### config.mk
export PLATFORM = asap7
export DESIGN_NAME = instr_loader
export DESIGN_NICKNAME = d
export VERILOG_FILES = /design/src/rtl/instr_loader_pkg.sv /design/src/rtl/instr_loader_byte_assembler.sv /design/src/rtl/instr_loader.sv
export SDC_FILE = /design/constraint.sdc
export NUM_CORES = 1
export LEC_CHECK = 0
export BUFFER_PORTS_ARGS = -buffer_cell BUFx2_ASAP7_75t_R
export CORE_MARGIN = 1
export CORE_UTILIZATION = 50
export CORNER = WC
export CTS_CLUSTER_DIAMETER = 50
export DETAILED_ROUTE_END_ITERATION = 6
export PLACE_DENSITY_LB_ADDON = 0.3
export SLEW_MARGIN = 20
export SYNTH_ARGS = -nofsm -noshare
export SYNTH_HDL_FRONTEND = slang
export SYNTH_SLANG_ARGS = --single-unit
### constraint.sdc
# times in ps, capacitances in fF
create_clock -name clk -period 770 [get_ports clk]
set_input_delay 0 -clock clk [delete_from_list [all_inputs] [get_ports clk]]
set_output_delay 0 -clock clk [all_outputs]
set_load 5 [all_outputs]
### src/rtl/instr_loader_pkg.sv
// instr_loader_pkg
//   Shared definitions for the instruction-memory boot loader: the loader
//   state encoding, default status bytes and counter widths.
package instr_loader_pkg;

    typedef enum logic [2:0] {
        ST_LEN  = 3'd0,
        ST_DATA = 3'd1,
        ST_ACK  = 3'd2,
        ST_RUN  = 3'd3,
        ST_ERR  = 3'd4
    } state_e;

    localparam logic [7:0] ACK_BYTE_DEF = 8'hAA;
    localparam logic [7:0] ERR_BYTE_DEF = 8'hEE;

    localparam int BCNT_W = 2;   // byte position inside a 32-bit word
    localparam int WIDX_W = 16;  // loaded-word index
    localparam int WORD_W = 32;

endpackage

### src/rtl/instr_loader_byte_assembler.sv
// byte_assembler
//   Packs a byte stream into little-endian 32-bit words (first byte -> [7:0]).
//   Ports:
//     clk, rst    clock, asynchronous active-high reset
//     clear       drop any partial word and restart at byte 0
//     byte_valid  byte_data is valid this cycle
//     byte_data   incoming byte
//     word_valid  1-cycle pulse, same cycle as the 4th byte of a word
//     word        assembled word, valid while word_valid is high
module byte_assembler
    import instr_loader_pkg::*;
(
    input  logic              clk,
    input  logic              rst,
    input  logic              clear,
    input  logic              byte_valid,
    input  logic [7:0]        byte_data,
    output logic              word_valid,
    output logic [WORD_W-1:0] word
);

    logic [BCNT_W-1:0] bcnt_q, bcnt_d;
    logic [23:0]       shreg_q, shreg_d;

    // Only the first three bytes need storage; the fourth is used straight
    // from the input so the word is available in the cycle it completes.
    assign word       = {byte_data, shreg_q};
    assign word_valid = byte_valid && !clear && (bcnt_q == BCNT_W'(3));

    always_comb begin
        bcnt_d  = bcnt_q;
        shreg_d = shreg_q;
        if (clear) begin
            bcnt_d = '0;
        end else if (byte_valid) begin
            bcnt_d  = bcnt_q + BCNT_W'(1);  // wraps 3 -> 0 at word end
            shreg_d = {byte_data, shreg_q[23:8]};
        end
    end

    always_ff @(posedge clk or posedge rst) begin
        if (rst) begin
            bcnt_q  <= '0;
            shreg_q <= '0;
        end else begin
            bcnt_q  <= bcnt_d;
            shreg_q <= shreg_d;
        end
    end

endmodule

### src/rtl/instr_loader.sv
// instr_loader
//   Boot-time sequencer: receives a length-prefixed program image over the
//   UART byte stream, writes it into instruction memory through the I/O-side
//   port, returns a status byte and then releases the processor.
//   Ports:
//     clk, rst             clock, asynchronous active-high reset
//     rx_valid, rx_data    received byte stream (1-cycle pulse per byte)
//     tx_valid, tx_ready,
//     tx_data              status byte handshake towards the UART transmitter
//     reload               synchronous restart of the load from any state
//     mem_we, mem_io_sel,
//     mem_addr, mem_din    instruction memory I/O-side write port
//     cpu_run              1 releases the processor from hold
module instr_loader
    import instr_loader_pkg::*;
#(
    parameter int unsigned DEPTH_WORDS = 32768,
    parameter logic [31:0] BASE_ADDR   = 32'h0,
    parameter logic [7:0]  ACK_BYTE    = ACK_BYTE_DEF,
    parameter logic [7:0]  ERR_BYTE    = ERR_BYTE_DEF
) (
    input  logic        clk,
    input  logic        rst,
    input  logic        rx_valid,
    input  logic [7:0]  rx_data,
    output logic        tx_valid,
    input  logic        tx_ready,
    output logic [7:0]  tx_data,
    input  logic        reload,
    output logic        mem_we,
    output logic        mem_io_sel,
    output logic [31:0] mem_addr,
    output logic [31:0] mem_din,
    output logic        cpu_run
);

    state_e              state_q;
    logic [WORD_W-1:0]   len_q;
    logic [WIDX_W-1:0]   widx_q;
    logic [WIDX_W-1:0]   widx_d;
    logic                we_q, io_sel_q, run_q, txv_q;
    logic [31:0]         addr_q, din_q;
    logic [7:0]          txd_q;

    logic                asm_valid;
    logic                word_valid;
    logic [WORD_W-1:0]   word;

    // Bytes are only consumed while collecting length or data; a byte in the
    // same cycle as reload is dropped so it cannot start the new image.
    assign asm_valid = rx_valid && !reload && (state_q == ST_LEN || state_q == ST_DATA);
    assign widx_d    = widx_q + WIDX_W'(1);

    byte_assembler u_asm (
        .clk        (clk),
        .rst        (rst),
        .clear      (reload),
        .byte_valid (asm_valid),
        .byte_data  (rx_data),
        .word_valid (word_valid),
        .word       (word)
    );

    always_ff @(posedge clk or posedge rst) begin
        if (rst) begin
            state_q  <= ST_LEN;
            len_q    <= '0;
            widx_q   <= '0;
            we_q     <= 1'b0;
            io_sel_q <= 1'b1;
            run_q    <= 1'b0;
            addr_q   <= BASE_ADDR;
            din_q    <= '0;
            txv_q    <= 1'b0;
            txd_q    <= '0;
        end else begin
            // Write strobe is a single-cycle pulse; an already registered
            // write still completes even if reload arrives during it.
            we_q <= 1'b0;
            if (reload) begin
                state_q  <= ST_LEN;
                widx_q   <= '0;
                run_q    <= 1'b0;
                io_sel_q <= 1'b1;
                txv_q    <= 1'b0;
            end else begin
                case (state_q)
                    ST_LEN: begin
                        if (word_valid) begin
                            len_q <= word;
                            if (word > DEPTH_WORDS) begin
                                state_q <= ST_ERR;
                                txv_q   <= 1'b1;
                                txd_q   <= ERR_BYTE;
                            end else if (word == '0) begin
                                state_q <= ST_ACK;
                                txv_q   <= 1'b1;
                                txd_q   <= ACK_BYTE;
                            end else begin
                                state_q <= ST_DATA;
                                widx_q  <= '0;
                            end
                        end
                    end
                    ST_DATA: begin
                        if (word_valid) begin
                            we_q   <= 1'b1;
                            din_q  <= word;
                            addr_q <= BASE_ADDR + {{(32-WIDX_W-2){1'b0}}, widx_q, 2'b00};
                            widx_q <= widx_d;
                            // Last word: status goes out alongside its write.
                            if ({{(WORD_W-WIDX_W){1'b0}}, widx_d} == len_q) begin
                                state_q <= ST_ACK;
                                txv_q   <= 1'b1;
                                txd_q   <= ACK_BYTE;
                            end
                        end
                    end
                    ST_ACK: begin
                        if (tx_ready) begin
                            txv_q    <= 1'b0;
                            state_q  <= ST_RUN;
                            io_sel_q <= 1'b0;
                            run_q    <= 1'b1;
                        end
                    end
                    ST_ERR: begin
                        // Processor stays held; only reload or rst leaves here.
                        if (txv_q && tx_ready) begin
                            txv_q <= 1'b0;
                        end
                    end
                    default: ;  // ST_RUN: memory belongs to the processor
                endcase
            end
        end
    end

    assign mem_we     = we_q;
    assign mem_io_sel = io_sel_q;
    assign mem_addr   = addr_q;
    assign mem_din    = din_q;
    assign cpu_run    = run_q;
    assign tx_valid   = txv_q;
    assign tx_data    = txd_q;

endmodule

==> summary.md <==
| Metric | Value |
|---|---|
| Status | finished, final reports clean |
| Critical path arrival | 732 ps |
| Most common cell on crit path | OR4x1 |
| Crit path time final | 642.6 ps |
| R2R Path End | tx_valid |
| Routed WL | 1917 um |
| Ys flop type | DFFASRHQNx1 |
| Leakage | around 1200 nW |
| Slowest cell on the critical path | DFFASRHQNx1 |
| Crit path launch type | flop |
| Flop2flop setup slack | 127 ps |
| Vias in the first global route | 6133 |
| Fmax | 1.556 GHz |
| Syn avg cell area | 0.1457 sq um |
| Height of the die | ~16 um |
| Register area share after synthesis | 50.11% |
| Post-CTS Setup Repair Bufs | 0 |
| WL/cell | about 1.9 um |
| Top delay family on crit path | simple AND/OR/NAND/NOR gates |
| P per Cell Area | roughly 5600 nW/um^2 |
| Boundary Pins | between 80 and 90 |
| Most common cell after layout, fill and taps aside | BUFx2 |
| Routed vias | 6891 |
| GPL Wtd Cong | 0.5649 |
| Worst Path Max Fanout | 8 |
| Die width | 16.08 um |
| Detailed Place HPWL | 1303 um |
| TritonCTS clock tree | built |
| Synth async-reset ratio | between 90% and 100% |
| Worst-path cell chain | OR4x1 > OR4x1 > NAND3x1 > AND4x1 > AND5x1 > AO21x1 > AND3x1 > OA21x2 |
| DRC | 0 |
| Crit Path Category | reg2reg |
| Layout cell share with drive strength beyond 1 | approximately a third |
| Clk_skew | 7.684 ps |
| # Max-Cap Violations | 0 |
| Area leader, netlist | DFFASRHQNx1 |
| Clock Tree Buf Depth | 2 |
| First-pass GRT wire length | 3073 um |
| Area delta synth->final | 20.02% |
| N_diodes | 0 |
| Maximum vdd drop | about 1.9 mV |
| FP Rows | 51 |
| Total Power | 0.6652 mW |
| Port-buffer cells | 70 |
| Yosys warnings | 1 |
| Final setup violation count | 0 |
| Die Footprint | 258.5 sq um |
| GRT Util Overall | 9.178% |
| Clock root buffer master | BUFx4 |
| Starting Density | 51.26% |
| CTS Buf Count | 17 |
| Slowest stage delay, CP | 135 ps |
| GR Overflow Total | 0 |
| Most frequent cells in the layout | BUFx2, DFFASRHQNx1, TIEHIx1, INVx1, OA21x2 |
| Clk pin slew, worst setup/hold paths | 22 ps |
| Fin nets | ~930 |
| Crit. End Element | flop |
| Skew-Pair Late Insertion Delay | 123 ps |
| Worst Path Buf+Inv | 0 |
| Share of the synthesized area in the top cell type | 50.11% |
| Clk sinks | ~130 |
| Initial DRC Count | approximately 180 |
| Slew Limit Headroom | a little over a third |
| Drt pass-1 iters | 4 |
| Core box area | 193.3 sq um |
| Worst hold path type | in2async |
| Tightest Pin Transition | 207.8 ps |
| Reg2reg path depth | 8 |
| Largest net degree at the start of global routing | 54 |
| Yosys cell types | 34 |
| RSZ-0062 raised after global routing | no |
| Hold Buf Count CTS | 55 |
| Crit share post-route | 83.46% |
| Post-synthesis instance total | 680 |
| Largest cells by area after synthesis | DFFASRHQNx1, OA21x2, NAND2x1 |
| #FFs+latches synth | ~130 |
| Fillers | 1044 |
| Mapped cell area | 99.10 sq um |
| H-Tree Depth | 4 |
| WP data required | 859 ps |
| Fin. max-slew vios | 0 |
| DR vias/cell | 6.671 |
| Setup TNS | 0 ps |
| Antenna Nets Post-Route | 0 |
| Reg-to-Reg Start | widx_q[5] |
| Final Hold Fails | 0 |
==> worst register-to-register path, stage by stage (launching register included) <==
cell,delay (ps)
DFFASRHQNx1,135
OR4x1,101
OR4x1,102
NAND3x1,44
AND4x1,48
AND5x1,62
AO21x1,45
AND3x1,42
OA21x2,31
==> area by class of cell <==
class                   count  area, sq um  share of cell area (%)
clock buffers              20        3.849                   3.236
clock inverters            11       0.9477                  0.7968
inverters                  91        4.082                   3.432
multi-input cells         391        40.30                   33.88
flip-flops and latches    131        49.66                   41.75
well taps                 102        2.974                   2.501
tie cells                 149        6.517                   5.479
repair buffers            138        10.61                   8.924
==> metrics by stage <==
stage          util, %  std cells  instance area (sq um)  hold slack [ps]  setup slack, ps
6_report         61.52       1033                  118.9            11.42            127.4
5_1_grt          61.52       1033                  118.9            10.62            111.0
4_1_cts          61.27       1030                  118.5           0.1421            129.6
3_5_place_dp     56.67        944                  109.6            46.72            137.9
3_3_place_gp     56.67        944                  109.6            46.19            144.7
2_1_floorplan        -        827                  105.5            14.74            169.7
==> worst max-delay path by stage <==
| stage | start | endpoint | slack (ps) | cells past startpoint |
|---|---|---|---|---|
| detailed placement | widx_q[5] | tx_valid | 138 | 8 |
| CTS | widx_q[5] | tx_valid | 130 | 8 |
| global placement | widx_q[5] | tx_valid | 145 | 8 |
| floorplan | widx_q[9] | tx_data[6] | 170 | 11 |
| finish | widx_q[5] | tx_valid | 127 | 8 |
| global route | widx_q[5] | tx_valid | 111 | 8 |
==> kinds of logic after synthesis <==
kind of cell	count (synthesis)	share of synthesized area [%]
other	2	0.08827
and+or+nand+nor	196	18.17
DFF	131	50.11
xor gates and xnor gates	22	3.560
buffers and inverters	156	9.136
AOI/OAI and AO/OA	173	18.93
==> power breakdown <==
part / internal (mW) / leakage (nW) / total (mW) / switching (mW)
clock network: 0.0865 / 94.2 / 0.152 / 0.0652
logic: 0.104 / 744 / 0.247 / 0.143
registers: 0.220 / 336 / 0.266 / 0.0454
==> synth_stat cells, types with 2 or more instances <==
cell type      n
XOR2x2         4
AND2x2        12
OR3x1         17
OA21x2        82
BUFx6f         2
OR2x2          7
AND4x1        18
INVx1         90
OR5x1          4
BUFx2         51
AO32x1         4
NAND2x1       77
BUFx3         12
OAI21x1        7
OA211x2        4
NOR2x1        14
DFFASRHQNx1  131
AND3x1        34
AO31x2         2
XNOR2x2       18
AOI21x1       39
OR4x1          4
AO21x1        25
NOR3x1         2
OAI22x1        2
AND5x1         5
AO22x1         6
==> state kept, by name, summed over array words and instances, names as in the netlist <==
| signal | cells |
|---|---|
| len_q | 32 |
| mem_din | 32 |
| u_asm.shreg_q | 24 |
| mem_addr | 16 |
| widx_q | 16 |
| state_q | 3 |
| tx_data | 2 |
| u_asm.bcnt_q | 2 |
| cpu_run | 1 |
| mem_io_sel | 1 |
| mem_we | 1 |
| tx_valid | 1 |
==> routing by layer <==
metal	share of wire, %	routed length [um]	global-route usage [%]	vias to the layer above
M1	-	-	-	2543
M5	3.1	59	2.876	0
M4	9.2	176	2.786	70
M2	38	719	21.42	3855
M7	0	0	0	-
M6	0	0	0	0
M3	50	962	18.04	423
No activity file was read; power rests on OpenSTA's default activity.
